--- src/rtl/scs8hd_clkgate_pkg.sv ---
// Shared types for the gated-clock branch sequencer: FSM state encoding and debug width.
package scs8hd_clkgate_pkg;

    localparam int STATE_W = 2;

    typedef enum logic [STATE_W-1:0] {
        ST_OFF  = 2'd0,
        ST_WAKE = 2'd1,
        ST_ON   = 2'd2,
        ST_HOLD = 2'd3
    } state_e;

endpackage

--- src/rtl/scs8hd_clkgate_cnt.sv ---
// Down-counter shared by the wake-settle and hold-off windows; saturates at zero.
module scs8hd_clkgate_cnt #(
    parameter int CW = 4
) (
    input  logic          clk_i,
    input  logic          rst_ni,
    input  logic          load_i,
    input  logic [CW-1:0] loadVal_i,
    input  logic          dec_i,
    output logic          zero_o
);

    logic [CW-1:0] count_q;
    logic [CW-1:0] count_d;

    // Load wins over decrement; decrement stops at zero so the count never wraps.
    always_comb begin
        count_d = count_q;
        if (load_i) begin
            count_d = loadVal_i;
        end else if (dec_i && (count_q != '0)) begin
            count_d = count_q - 1'b1;
        end
    end

    always_ff @(posedge clk_i or negedge rst_ni) begin
        if (!rst_ni) begin
            count_q <= '0;
        end else begin
            count_q <= count_d;
        end
    end

    assign zero_o = (count_q == '0);

endmodule

--- src/rtl/scs8hd_clkgate_ctrl.sv ---
// Sequencer for one gated clock branch: shares the gate between requesters, waits for the
// gated clock to settle before granting, and holds it on through a hysteresis window.
module scs8hd_clkgate_ctrl
    import scs8hd_clkgate_pkg::*;
#(
    parameter int NREQ     = 4,
    parameter int WAKE_CYC = 2,
    parameter int HOLD_CYC = 8,
    parameter int CW       = 4
) (
    input  logic               CLK,
    input  logic               RESETB,
    input  logic [NREQ-1:0]    REQ,
    input  logic               SCE,
    output logic               GCE,
    output logic [NREQ-1:0]    ACK,
    output logic               BUSY,
    output logic [STATE_W-1:0] STATE
);

    state_e          state_q, state_d;
    logic            gce_q, gce_d;
    logic [NREQ-1:0] ack_q, ack_d;

    logic            anyReq;
    logic            cntLoad;
    logic [CW-1:0]   cntLoadVal;
    logic            cntDec;
    logic            cntZero;

    assign anyReq = |REQ;

    scs8hd_clkgate_cnt #(
        .CW(CW)
    ) u_cnt (
        .clk_i    (CLK),
        .rst_ni   (RESETB),
        .load_i   (cntLoad),
        .loadVal_i(cntLoadVal),
        .dec_i    (cntDec),
        .zero_o   (cntZero)
    );

    // A request seen while HOLD is still counting (even on its last count) returns to ON,
    // so the gate never drops under an active requester.
    always_comb begin
        state_d    = state_q;
        gce_d      = 1'b0;
        ack_d      = '0;
        cntLoad    = 1'b0;
        cntLoadVal = '0;
        cntDec     = 1'b0;
        case (state_q)
            ST_OFF: begin
                if (anyReq) begin
                    state_d    = ST_WAKE;
                    gce_d      = 1'b1;
                    cntLoad    = 1'b1;
                    cntLoadVal = CW'(WAKE_CYC - 1);
                end
            end
            ST_WAKE: begin
                gce_d = 1'b1;
                if (cntZero) begin
                    state_d = ST_ON;
                end else begin
                    cntDec = 1'b1;
                end
            end
            ST_ON: begin
                gce_d = 1'b1;
                ack_d = REQ;
                if (!anyReq) begin
                    state_d    = ST_HOLD;
                    cntLoad    = 1'b1;
                    cntLoadVal = CW'(HOLD_CYC - 1);
                end
            end
            ST_HOLD: begin
                gce_d = 1'b1;
                if (anyReq) begin
                    state_d = ST_ON;
                end else if (cntZero) begin
                    state_d = ST_OFF;
                    gce_d   = 1'b0;
                end else begin
                    cntDec = 1'b1;
                end
            end
            default: begin
                state_d = ST_OFF;
            end
        endcase
    end

    always_ff @(posedge CLK or negedge RESETB) begin
        if (!RESETB) begin
            state_q <= ST_OFF;
            gce_q   <= 1'b0;
            ack_q   <= '0;
        end else begin
            state_q <= state_d;
            gce_q   <= gce_d;
            ack_q   <= ack_d;
        end
    end

    // Scan override is the only combinational path to the gate enable.
    assign GCE   = gce_q | SCE;
    assign ACK   = ack_q;
    assign BUSY  = (state_q != ST_OFF);
    assign STATE = state_q;

endmodule

--- config.mk ---
export PLATFORM = asap7
export DESIGN_NAME = scs8hd_clkgate_ctrl
export DESIGN_NICKNAME = d
export VERILOG_FILES = /design/src/rtl/scs8hd_clkgate_pkg.sv /design/src/rtl/scs8hd_clkgate_cnt.sv /design/src/rtl/scs8hd_clkgate_ctrl.sv
export SDC_FILE = /design/constraint.sdc
export NUM_CORES = 1
export LEC_CHECK = 0
export ABC_AREA = 1
export BUFFER_PORTS_ARGS = -buffer_cell BUFx2_ASAP7_75t_R
export CORE_MARGIN = 0.5
export CORE_UTILIZATION = 59
export CORNER = WC
export DETAILED_ROUTE_END_ITERATION = 16
export PLACE_DENSITY = 0.85
export SYNTH_ARGS = -nofsm -noshare
export SYNTH_HDL_FRONTEND = slang
export SYNTH_SLANG_ARGS = --single-unit
--- constraint.sdc ---
# times in ps, capacitances in fF
create_clock -name CLK -period 560 [get_ports CLK]
set_clock_uncertainty 15 [all_clocks]
set_input_delay 140 -clock CLK [delete_from_list [all_inputs] [get_ports CLK]]
set_output_delay 140 -clock CLK [all_outputs]
set_load 2 [all_outputs]
Word level (Yosys, flattened, before mapping)
Cells that the tools add are included.
{ "totals": {"regBits": 11, "input_bits": 7, "out_inout_bits": 8, "wordCells": 42} }
{ "classes": {"n_addsub": 1, "n_eq_ne": 7, "mux": 20, "n_bitwise": 1, "n_reduce_logical": 9} }
{ "op_table": {"columns": ["cell", "count"], "rows": [
  ["4-bit two-way mux", 3],
  ["2-bit two-way mux", 5],
  ["2-bit one-hot mux with 4 select lines", 1],
  ["1-bit two-way mux", 6],
  ["2-bit inequality test, second input constant", 3],
  ["3-bit one-hot mux with 2 select lines", 1],
  ["2-bit equality test, second input constant", 2],
  ["4-bit logical NOT", 1],
  ["1-bit one-hot mux with 2 select lines", 2],
  ["4-bit AND reduction", 1],
  ["2-bit nonzero test", 2],
  ["4-bit nonzero test", 1],
  ["4-bit OR reduction", 1],
  ["4-bit by 1-bit subtractor with 4-bit output, second input constant", 1],
  ["3-bit two-way mux", 1],
  ["3-bit inequality test, second input constant", 1],
  ["1-bit one-hot mux with 3 select lines", 1],
  ["2-bit by 1-bit equality test with 1-bit output, second input constant", 1],
  ["2-bit logical NOT", 1],
  ["2-bit OR reduction", 1],
  ["1-bit logical AND", 1],
  ["1-bit bitwise OR", 1]
]} }

Logic depth before layout (Yosys ltp)
Gate-level depths: netlist of run 1.
{ "depth": {"word_depth": 7, "depth_mapped": 6} }

Hierarchy
Synthesis of run 1 repeated with hierarchy kept, for this count alone.
{ "hier_totals": {"cells_unflattened": 80, "hier_area_um2": 10.877} }
{ "modules_own_cells": {"columns": ["mod", "n_inst", "cells_per_inst", "area_each_um2", "seq_area_each_um2"], "rows": [
  ["scs8hd_clkgate_ctrl", 1, 46, 6.299, 2.654],
  ["scs8hd_clkgate_cnt", 1, 34, 4.578, 1.516]
]} }

Worst setup path after synthesis of run 1
OpenSTA, ideal clock, no wires.
{ "synth_path": {"kind": "register -> register", "startpoint": "reg state_q[1], in the netlist STATE[1]", "endpoint": "reg u_cnt.count_q[1]", "t_arrival_ps": 300.7, "path_slack_ps": 208.5, "stages_incl_launch_ff": 7, "n_path_buf": 0, "period_less_slack_ps": 351.5, "cell_sequence": "DFFASRHQNx1 -> INVx4 -> NAND2x2 -> NAND3x1 -> NAND2x1 -> NAND3x1 -> NAND2x2"} }
{ "synth_between": {"elab_chain_len": 4} }
{ "synth_lines": {"columns": ["element", "line", "text"], "rows": [
  ["start, declared", "scs8hd_clkgate_ctrl.sv:21", "state_e state_q, state_d;"],
  ["start signal, assigned", "scs8hd_clkgate_ctrl.sv:102", "state_q <= state_d;"],
  ["2-bit equality test or 2-bit by 1-bit equality test with 1-bit output (tied branches)", "scs8hd_clkgate_ctrl.sv:53", "case (state_q)"],
  ["1-bit one-hot mux with 2 select lines", "scs8hd_clkgate_ctrl.sv:53", null],
  ["1-bit logical AND", "scs8hd_clkgate_cnt.sv:21", "end else if (dec_i && (count_q != '0)) begin"],
  ["2-bit nonzero test (no source line)", null, null],
  ["end signal, assigned", "scs8hd_clkgate_cnt.sv:30", "count_q <= count_d;"],
  ["end, declared", "scs8hd_clkgate_cnt.sv:13", "logic [CW-1:0] count_q;"]
]} }
Parallel ways exist; a longest one is shown, timed or not.
A chain may end at the register's enable or synchronous reset.

Worst setup path after layout of run 1
{ "layout_path": {"startpoint": "reg state_q[0], in the netlist STATE[0]", "endpoint": "out BUSY"} }
{ "layout_between": {"elab_chain_len": 1} }
{ "layout_lines": {"columns": ["element", "line", "text"], "rows": [
  ["2-bit nonzero test", "scs8hd_clkgate_ctrl.sv:111", "assign BUSY = (state_q != ST_OFF);"],
  ["end, declared", "scs8hd_clkgate_ctrl.sv:17", "output logic BUSY,"]
]} }
Every way passes these cells.

==> run metrics, run 1 <==
Post-CTS Setup Bufs 0; share of layout cells above drive strength 1 34.6%; initial DRC count 0; register bit count reported by yosys 11; Sw Pwr 0.0000531 W; # diodes 0; first-pass GRT wire length 295 um; routed length on M2 56 um; Top Layer Used M5; wire per inst 1.26 um; PnR worst setup slack 94.1 ps; Main synth FF type DFFASRHQNx1; FILL cells 86; delay-heaviest family, CP flip-flops; P per Cell Area 8230 nW/um^2; Post-synth ARST share 100%; Max Transition Viols Final 0; Die Ht 5.29 um; minimum clock period after layout 466 ps; Hold Buf Count CTS 0; Max transition margin 59.4%; DP Cell Count 133; Hold Path Class in -> async; sequential area share after synthesis 38.4%; commonest cells in the netlist 14 x INVx1, 11 x DFFASRHQNx1, 8 x OAI21x1; clk sinks 11; crit path capture BUSY; Detail Placement HPWL 144 um; crit path max-delay cell type DFFASRHQNx1; area leader, netlist DFFASRHQNx1; global route total overflow 0; I/O Buffers 14; vias per std cell 5.29; switching part of the total power 47.9%; total core area 17.1 um^2; Final setup viols 0; library cells used by synthesis 17; Critical path buffers and inverters 1; Avg Inst Size Synth 0.137 um^2; peak supply drop 0.00248 V; maxcap violations 0; R2R Setup Slk 189 ps; vias in the first global route 704; Clk pwr share 10.7%; TritonCTS clock tree done; Internal Power 0.0000576 W; max incr delay on CP 143 ps; Worst Setup Start Kind flip-flop; CTS root buf BUFx2; CTS buffer count 3; Cell Count, Final, Fillers Out 137; RSZ-0062 raised after global routing false; largest net degree at the start of global routing 12; DR WL M3 95 um; power share of the sequential group 31.2%; CP Depth 2; Setup CP Type reg -> out; post-route setup TNS 0 ps; die width 5.29 um; antenna-violating nets left 0; NumNets Final 115; fmax 2150 MHz; drc violations 0; CP startpoint STATE[0]$_DFFE_PN0P_; pre-CTS setup slack 159 ps; row cnt 15; P&R area growth vs syn 24.2%; Gate Count Post-Synth 79; GPL Wtd Cong 0.501; Leak 122 nW; clock-pin slew on the worst setup and hold paths 33 ps; crit path max fanout 5; Post-Syn Area 10.8 um^2; actual slew at the worst max-slew pin 130 ps; Comb pwr share 58.1%; all-layer global routing usage 8.75%; CP cell instances NAND2x2, BUFx2; Critical Path RT 405 ps; worst reg2reg endpoint u_cnt.count_q[1]$_DFFE_PN0P_; share of the synthesized area in the top cell type 38.4%; IO Pins 15; Longest Clk Path Bufs 2; Worst EP arrival 311 ps; outcome complete, no violations; Die ar. 28.0 um^2; routed wl M4 15 um; drt first pass iters 1; Synth Warn # 1; Via Count 725; final hold violation count 0; Worst-Skew Late Latency 60 ps; Routed Wire Length 173 um; Initial Util 63.6%; top cells by area, synth DFFASRHQNx1 38%, OAI21x1 8.6%, NOR2x2 8.1%; fin crit share 83.2%; H-tree depth 1; Worst setup EP type output port; FF-to-FF Start STATE[1]$_DFFE_PN0P_; # resized after CTS 0; Reg2Reg Depth 6; most numerous cell in the Yosys netlist INVx1
## sequential cells by signal (all words and copies together) (netlist names)
name	cells
ACK	4
u_cnt.count_q	4
STATE	2
gce_q	1
## stage by stage
| stage | hold slack (ps) | area [um^2] | power [W] | utilization (%) |
|---|---|---|---|---|
| 2_1_floorplan | 86.2 | 11.3 | 0.0000877 | - |
| 3_3_place_gp | 91.3 | 13.2 | 0.0000978 | 77.3 |
| 3_5_place_dp | 93.2 | 13.2 | 0.0000996 | 77.3 |
| 4_1_cts | 63.4 | 13.5 | 0.000111 | 79.0 |
| 5_1_grt | 60.9 | 13.5 | 0.000115 | 79.0 |
| 6_report | 62.2 | 13.5 | 0.000111 | 79.0 |
## how the worst min path moves through the flow
stage	slack, ps	startpoint	endpoint	depth (start not counted)
after floorplan	86	u_cnt.count_q[3]$_DFFE_PN0P_	u_cnt.count_q[3]$_DFFE_PN0P_	2
after global placement	91	u_cnt.count_q[3]$_DFFE_PN0P_	u_cnt.count_q[3]$_DFFE_PN0P_	2
after detailed placement	93	u_cnt.count_q[3]$_DFFE_PN0P_	u_cnt.count_q[3]$_DFFE_PN0P_	2
after CTS	63	RESETB	u_cnt.count_q[0]$_DFFE_PN0P_	1
after global routing	61	RESETB	u_cnt.count_q[1]$_DFFE_PN0P_	1
final	62	RESETB	u_cnt.count_q[0]$_DFFE_PN0P_	1
## layer usage
metal / up-vias / GRT usage (%)
M1: 285 / -
M3: 39 / 18.5
M6: 0 / 0
M5: 0 / 4.00
M7: - / 0
M4: 10 / 2.16
M2: 391 / 18.2
## cell usage in the layout, fill, tap and decap left out
cell type | synthesis | routed
NAND3x1 | 4 | 4
OAI21x1 | 8 | 8
BUFx2 | 0 | 18
INVx3 | 1 | 1
INVx2 | 2 | 2
AO21x1 | 2 | 2
NOR2x1 | 7 | 7
AOI21x1 | 4 | 4
XOR2x2 | 2 | 2
DFFASRHQNx1 | 11 | 11
NAND2x2 | 5 | 5
NOR2x2 | 6 | 6
OA21x2 | 2 | 2
AND3x1 | 3 | 3
INVx1 | 14 | 14
TIEHIx1 | 1 | 11
INVx4 | 1 | 1
NAND2x1 | 6 | 6
## power by group through the flow
stage / Sequential [W] / Combinational (W) / Clock [W]
after floorplan: 0.0000340 / 0.0000537 / 0
after global placement: 0.0000348 / 0.0000630 / 0
after detailed placement: 0.0000350 / 0.0000646 / 0
after CTS: 0.0000346 / 0.0000647 / 0.0000118
after global routing: 0.0000351 / 0.0000677 / 0.0000124
final: 0.0000346 / 0.0000644 / 0.0000119
## logic make-up (layout without fill, tap and decap cells)
logic type / after synthesis / count (layout) / share of synthesized area [%]
AND/OR/NAND/NOR: 31 / 31 / 33.6
buffers and inverters: 18 / 36 / 8.20
AO/OA/AOI/OAI: 16 / 16 / 16.4
flip-flops: 11 / 11 / 38.4
XOR/XNOR: 2 / 2 / 2.96
other: 1 / 11 / 0.403
## worst register-to-register path, delay by kind of cell, from the launching register on
family / cells / stage delay, ps
AND/OR/NAND/NOR: 5 / 152
flip-flops: 1 / 140
buffers and inverters: 1 / 41
## area by class of cell
cell class / instances / area [um^2] / area share, %
clock buffers: 4 / 0.292 / 2.16
inverters: 18 / 0.889 / 6.60
multi-input cells: 49 / 5.74 / 42.6
flip-flops and latches: 11 / 4.17 / 31.0
well taps: 30 / 0.875 / 6.49
tie cells: 11 / 0.481 / 3.57
repair buffers: 14 / 1.02 / 7.58
Power figures use the tool's default switching activity.
==> run 2, diff against run 1 <==
--- a/config.mk
+++ b/config.mk
@@ -5,13 +5,13 @@
 export SDC_FILE = /design/constraint.sdc
 export NUM_CORES = 1
 export LEC_CHECK = 0
-export ABC_AREA = 1
+export ABC_AREA = 0
 export BUFFER_PORTS_ARGS = -buffer_cell BUFx2_ASAP7_75t_R
 export CORE_MARGIN = 0.5
-export CORE_UTILIZATION = 59
+export CORE_UTILIZATION = 47
 export CORNER = WC
 export DETAILED_ROUTE_END_ITERATION = 16
-export PLACE_DENSITY = 0.85
+export PLACE_DENSITY = 0.74
 export SYNTH_ARGS = -nofsm -noshare
 export SYNTH_HDL_FRONTEND = slang
 export SYNTH_SLANG_ARGS = --single-unit
==> constraint.sdc (replaced) <==
# times in ps, capacitances in fF
create_clock -name CLK -period 392 [get_ports CLK]
set_clock_uncertainty 15 [all_clocks]
set_input_delay 98 -clock CLK [delete_from_list [all_inputs] [get_ports CLK]]
set_output_delay 98 -clock CLK [all_outputs]
set_load 2 [all_outputs]
==> run metrics, run 2 <==
routed length on M2 49 um (was 56 um); Initial Util 50.3% (was 63.6%); most common cell after layout, fill and taps aside BUFx2 (unchanged); FF-to-FF Start u_cnt.count_q[0]$_DFFE_PN0P_ (was STATE[1]$_DFFE_PN0P_); GPL Wtd Cong 0.492 (was 0.501); Cell Count, Final, Fillers Out 123 (was 137); routed wl M4 12 um (was 15 um); I/O Buffers 14 (unchanged); library cells used by synthesis 24 (was 17); Finished Core Util 68.1% (was 79.0%); Main synth FF type DFFASRHQNx1 (unchanged); TritonCTS clock tree done (unchanged); CTS root buf BUFx2 (unchanged); total power 0.000129 W (was 0.000111 W); crit path max-delay cell type DFFASRHQNx1 (unchanged); drc violations 0 (unchanged); initial DRC count 4 (was 0); Routed Wire Length 140 um (was 173 um); largest net degree at the start of global routing 12 (unchanged); sequential area share after synthesis 48.6% (was 38.4%); share of the synthesized area in the top cell type 48.6% (was 38.4%); global route total overflow 0 (unchanged); die width 5.27 um (was 5.29 um); Longest Clk Path Bufs 2 (unchanged); clk sinks 11 (unchanged); CTS buffer count 3 (unchanged); commonest cells in the netlist 11 x DFFASRHQNx1, 10 x INVx1, 5 x AND2x2, 5 x NAND2x1, 4 x AND3x1 (was 14 x INVx1, 11 x DFFASRHQNx1, 8 x OAI21x1); area of the multi-input gates 3.56 um^2 (was 5.74 um^2); maxcap violations 0 (unchanged); DP Cell Count 114 (was 133); Via Count 662 (was 725); all-layer global routing usage 6.84% (was 8.75%); most frequent cells in the layout 22 x BUFx2, 11 x DFFASRHQNx1, 11 x TIEHIx1, 10 x INVx1 (was 18 x BUFx2, 14 x INVx1, 11 x DFFASRHQNx1, 11 x TIEHIx1, 8 x OAI21x1); outcome complete, no violations (unchanged); actual slew at the worst max-slew pin 91.3 ps (was 130 ps); vias per std cell 5.38 (was 5.29); Worst EP arrival 270 ps (was 311 ps); vias in the first global route 593 (was 704); clock-pin slew on the worst setup and hold paths 34 ps (was 33 ps); Post-synth ARST share 100% (unchanged); Critical Path RT 279 ps (was 405 ps); antenna-violating nets left 0 (unchanged); drt first pass iters 2 (was 1); Gate Count Post-Synth 61 (was 79); delay-heaviest family, CP flip-flops (unchanged); Setup CP Type reg -> out (unchanged); Avg Inst Size Synth 0.141 um^2 (was 0.137 um^2); row cnt 15 (unchanged); H-tree depth 1 (unchanged); IO Pins 15 (unchanged); share of layout cells above drive strength 1 40.9% (was 34.6%); Leak 111 nW (was 122 nW); P&R area growth vs syn 35.5% (was 24.2%); peak supply drop 0.00289 V (was 0.00248 V); Critical path buffers and inverters 1 (unchanged); DR WL M3 71 um (was 95 um); Reg2Reg Depth 4 (was 6); worst reg2reg endpoint u_cnt.count_q[1]$_DFFE_PN0P_ (unchanged); Die ar. 27.8 um^2 (was 28.0 um^2); final hold slack 20.7 ps (was 62.2 ps); top cells by area, synth DFFASRHQNx1 49%, AND2x2 5.1%, INVx1 5.1% (was DFFASRHQNx1 38%, OAI21x1 8.6%, NOR2x2 8.1%); Post-Syn Area 8.57 um^2 (was 10.8 um^2); Worst Setup Start Kind flip-flop (unchanged); fin crit share 97.7%; minimum clock period after layout 383 ps; Worst-Skew Late Latency 59 ps (was 60 ps); Max transition margin 71.5% (was 59.4%); Final setup viols 0 (unchanged); Worst setup EP type output port (unchanged); FILL cells 85 (was 86); # diodes 0 (unchanged); crit path max fanout 5 (unchanged); max incr delay on CP 126 ps (was 143 ps); most numerous cell in the Yosys netlist DFFASRHQNx1 (was INVx1); register bit count reported by yosys 11 (unchanged); area leader, netlist DFFASRHQNx1 (unchanged); total core area 17.1 um^2 (unchanged); Max Transition Viols Final 0 (unchanged); Die Ht 5.27 um (was 5.29 um); Sequential Area 4.17 um^2 (unchanged); Synth Warn # 1 (unchanged); first-pass GRT wire length 233 um (was 295 um); R2R Setup Slk 48 ps (was 189 ps); final hold violation count 0 (unchanged); P per Cell Area 11100 nW/um^2 (was 8230 nW/um^2); Detail Placement HPWL 108 um (was 144 um); fmax 2610 MHz; NumNets Final 101 (was 115); CP cell instances NAND2x1, BUFx2 (was NAND2x2, BUFx2); wire per inst 1.14 um (was 1.26 um); Hold Path Class in -> async (unchanged)
-- run 2: changes by cell type in the layout (fill, tap and decap cells not counted), moves of 4 or more --
cell	before	now
OAI21x1	8	1
NOR2x1	7	1
NOR2x2	6	0
AND2x2	0	5
BUFx2	18	22
INVx1	14	10
NAND2x2	5	1
NAND3x1	4	0
-- run 2: cell families after synthesis --
logic type / synth area share [%]
compound gates: 16.5
buf+inv: 9.35
flops: 48.6
other cells: 0.510
simple gates: 25.0
-- run 2: metrics by stage --
stage	worst slack, ps	cell area [um^2]	TNS, ps
floorplan	39.9	9.01	0
global placement	4.04	10.8	0
detailed placement	1.73	10.8	0
CTS	0.348	11.3	0
global route	-0.0526	11.6	-0.0526
finish	9.19	11.6	0
-- run 2: worst reg2reg max path: cells and delay by family, from the launching register on --
kind / cells / stage delay [ps]
flops: 1 / 128
simple gates: 4 / 178
-- run 2: worst max-delay path by stage --
stage,end,cells after the start,start
floorplan,u_cnt.count_q[1]$_DFFE_PN0P_,5,REQ[3]
global placement,u_cnt.count_q[1]$_DFFE_PN0P_,5,REQ[3]
detailed placement,u_cnt.count_q[1]$_DFFE_PN0P_,5,REQ[3]
CTS,STATE[1],2,STATE[1]$_DFFE_PN0P_
global route,BUSY,2,STATE[1]$_DFFE_PN0P_
finish,BUSY,2,STATE[1]$_DFFE_PN0P_
-- run 2: power by group --
group	internal, W	leakage, nW	switching, W
sequential	0.0000366	26.7	0.00000887
combinational	0.0000311	77.5	0.0000287
clock	0.0000144	7.07	0.00000902
total	0.0000821	111	0.0000466
-- run 2: what timing repair did --
action,in CTS,in global routing
resized for setup,0,2
hold buffers,0,0
endpoints found under the setup margin,2,2
gates cloned,0,0
pin swaps,0,1
setup buffers,1,4
-- run 2: metal layers --
metal  vias up  track usage (%)  share of wire [%]
M7           -                0                  0
M6           0                0                  0
M5           0             4.64                4.3
M4          13             1.39                8.6
M3          46             13.2                 51
M2         351             14.7                 35
M1         252                -                  -
-- run 2: layout make-up --
cell class              instances  share of cell area [%]
repair buffers                 20                    13.2
tie cells                      11                    4.14
well taps                      30                    7.53
clock buffers                   4                    3.64
inverters                      12                    5.02
flip-flops and latches         11                    35.9
multi-input cells              35                    30.6
==> run 3, diff against run 2 <==
--- a/config.mk
+++ b/config.mk
@@ -6,12 +6,12 @@
 export NUM_CORES = 1
 export LEC_CHECK = 0
 export ABC_AREA = 0
-export BUFFER_PORTS_ARGS = -buffer_cell BUFx2_ASAP7_75t_R
+export BUFFER_PORTS_ARGS = -buffer_cell BUFx3_ASAP7_75t_R
 export CORE_MARGIN = 0.5
 export CORE_UTILIZATION = 47
 export CORNER = WC
 export DETAILED_ROUTE_END_ITERATION = 16
-export PLACE_DENSITY = 0.74
+export PLACE_DENSITY = 0.82
 export SYNTH_ARGS = -nofsm -noshare
 export SYNTH_HDL_FRONTEND = slang
 export SYNTH_SLANG_ARGS = --single-unit
==> run metrics, run 3 (synthesis gave the netlist of run 2 again) <==
Via Count 625 (was 662); Comb pwr share 47.2% (was 46.5%); power share of the sequential group 34.9% (was 35.3%); die width 5.27 um (unchanged); Leak 118 nW (was 111 nW); drc violations 0 (unchanged); share of layout cells above drive strength 1 40.9% (unchanged); global route total overflow 0 (unchanged); Max Transition Viols Final 0 (unchanged); initial DRC count 6 (was 4); FF-to-FF Start STATE[1]$_DFFE_PN0P_ (was u_cnt.count_q[0]$_DFFE_PN0P_); Final setup viols 0 (unchanged); Worst-Skew Late Latency 59 ps (about the same); Hold Buf Count CTS 0 (unchanged); Reg2Reg Depth 7 (was 4); Hold Path Class in -> async (unchanged); NumNets Final 101 (unchanged); I/O Buffers 14 (unchanged); outcome complete, no violations (unchanged); vias per std cell 5.08 (was 5.38); Worst setup EP type flip-flop (was output port); switching part of the total power 35.2% (was 36.2%); CTS buffer count 3 (unchanged); Worst EP arrival 397 ps (was 270 ps); Critical Path RT 407 ps (was 279 ps); final hold violation count 0 (unchanged); Max transition margin 72.1% (was 71.5%); row cnt 15 (unchanged); Die Ht 5.27 um (unchanged); Cell Count, Final, Fillers Out 123 (unchanged); TritonCTS clock tree done (unchanged); R2R Setup Slk 10 ps (was 48 ps); Clk pwr share 17.8% (was 18.2%); maxcap violations 0 (unchanged); clock-pin slew on the worst setup and hold paths 34 ps (about the same); wire per inst 1.07 um (was 1.14 um); Internal Power 0.0000839 W (was 0.0000821 W); first-pass GRT wire length 229 um (was 233 um); final instance area 11.8 um^2 (was 11.6 um^2); vias in the first global route 568 (was 593); Detail Placement HPWL 101 um (was 108 um); FILL cells 89 (was 85); GPL Wtd Cong 0.496 (was 0.492); antenna-violating nets left 0 (unchanged); CP startpoint STATE[1]$_DFFE_PN0P_ (unchanged); Setup CP Type reg -> reg (was reg -> out); most used cell, CP BUFx2; Die ar. 27.8 um^2 (unchanged); Initial Util 50.3% (unchanged); total core area 17.1 um^2 (unchanged); Longest Clk Path Bufs 2 (unchanged); largest net degree at the start of global routing 12 (unchanged); P per Cell Area 11000 nW/um^2 (was 11100 nW/um^2); Sw Pwr 0.0000457 W (was 0.0000466 W); CP cell instances BUFx3, INVx3, BUFx2, NAND2x2, BUFx2, NAND2x1, AO221x1 (was NAND2x1, BUFx2); # diodes 0 (unchanged); CTS root buf BUFx2 (unchanged); drt first pass iters 3 (was 2); all-layer global routing usage 6.84% (unchanged); Critical path buffers and inverters 4 (was 1); H-tree depth 1 (unchanged); actual slew at the worst max-slew pin 89.3 ps (was 91.3 ps); Routed Wire Length 131 um (was 140 um); # resized after CTS 0 (unchanged); fin crit share 97.5% (was 97.7%); crit path max fanout 8 (was 5); peak supply drop 0.00297 V (was 0.00289 V); minimum clock period after layout 382 ps (was 383 ps); max incr delay on CP 120 ps (was 126 ps); IO Pins 15 (unchanged); placed cell areas 11.0 um^2 (was 10.8 um^2); DP Cell Count 115 (was 114); P&R area growth vs syn 37.2% (was 35.5%); fmax 2620 MHz (was 2610 MHz); clk sinks 11 (unchanged); most common cell after layout, fill and taps aside BUFx3 (was BUFx2); crit path max-delay cell type DFFASRHQNx1 (unchanged); worst reg2reg endpoint u_cnt.count_q[2]$_DFFE_PN0P_ (was u_cnt.count_q[1]$_DFFE_PN0P_); Worst Setup Start Kind flip-flop (unchanged); delay-heaviest family, CP buffers and inverters (was flip-flops); most frequent cells in the layout 15 x BUFx3, 11 x DFFASRHQNx1, 11 x TIEHIx1, 10 x INVx1, 8 x BUFx2 (was 22 x BUFx2, 11 x DFFASRHQNx1, 11 x TIEHIx1, 10 x INVx1)
## run 3: changes by cell type in the layout (fill, tap and decap cells not counted)
cell	delta
BUFx6f	-1
BUFx2	-14
BUFx3	+15
## run 3: routing by layer
layer | part of all wire [%] | track usage (%) | wire [um]
M6 | 0 | 0 | 0
M3 | 44 | 11.4 | 58
M5 | 7.6 | 6.08 | 10
M2 | 41 | 15.5 | 54
M4 | 6.1 | 1.55 | 8
M7 | 0 | 0 | 0
## run 3: power by group through the flow
stage,combinational (W),sequential [W],clock [W]
3_3_place_gp,0.0000552,0.0000471,0
6_report,0.0000613,0.0000453,0.0000231
2_1_floorplan,0.0000436,0.0000439,0
4_1_cts,0.0000572,0.0000458,0.0000234
3_5_place_dp,0.0000555,0.0000473,0
5_1_grt,0.0000641,0.0000460,0.0000243
## run 3: through the flow
step / total power (W) / setup WS (ps) / util [%] / hold slack, ps / TNS [ps]
finish: 0.000130 / 9.73 / 69.0 / 13.6 / 0
CTS: 0.000126 / 3.09 / 67.6 / 13.6 / 0
global placement: 0.000102 / 14.3 / 64.7 / 74.9 / 0
detailed placement: 0.000103 / 10.8 / 64.7 / 75.9 / 0
global route: 0.000134 / -0.0319 / 69.0 / 10.5 / -0.0319
floorplan: 0.0000876 / 39.9 / - / 54.8 / 0
## run 3: worst max path at each step
stage	end	slack, ps	cells after the start
global route	BUSY	-0.03	2
floorplan	u_cnt.count_q[1]$_DFFE_PN0P_	40	5
finish	u_cnt.count_q[2]$_DFFE_PN0P_	10	7
CTS	STATE[1]	3	2
global placement	u_cnt.count_q[1]$_DFFE_PN0P_	14	5
detailed placement	u_cnt.count_q[1]$_DFFE_PN0P_	11	5
## run 3: area by class of cell
type,instances,area (um^2),area share (%)
repair buffers,20,1.68,14.3
tie cells,11,0.481,4.09
clock buffers,4,0.423,3.59
flip-flops and latches,11,4.17,35.4
well taps,30,0.875,7.43
multi-input cells,35,3.56,30.2
inverters,12,0.583,4.96
## run 3: worst reg2reg max path, stage delays in order (launching register included)
cell,delay (ps)
DFFASRHQNx1,120
BUFx3,46
INVx3,11
BUFx2,45
NAND2x2,21
BUFx2,38
NAND2x1,19
AO221x1,37
## run 3: timing repair
| action | 4_1_cts | 5_1_grt |
|---|---|---|
| setup buffers | 1 | 3 |
| pin swaps | 0 | 1 |
| setup endpoints to repair | 2 | 2 |
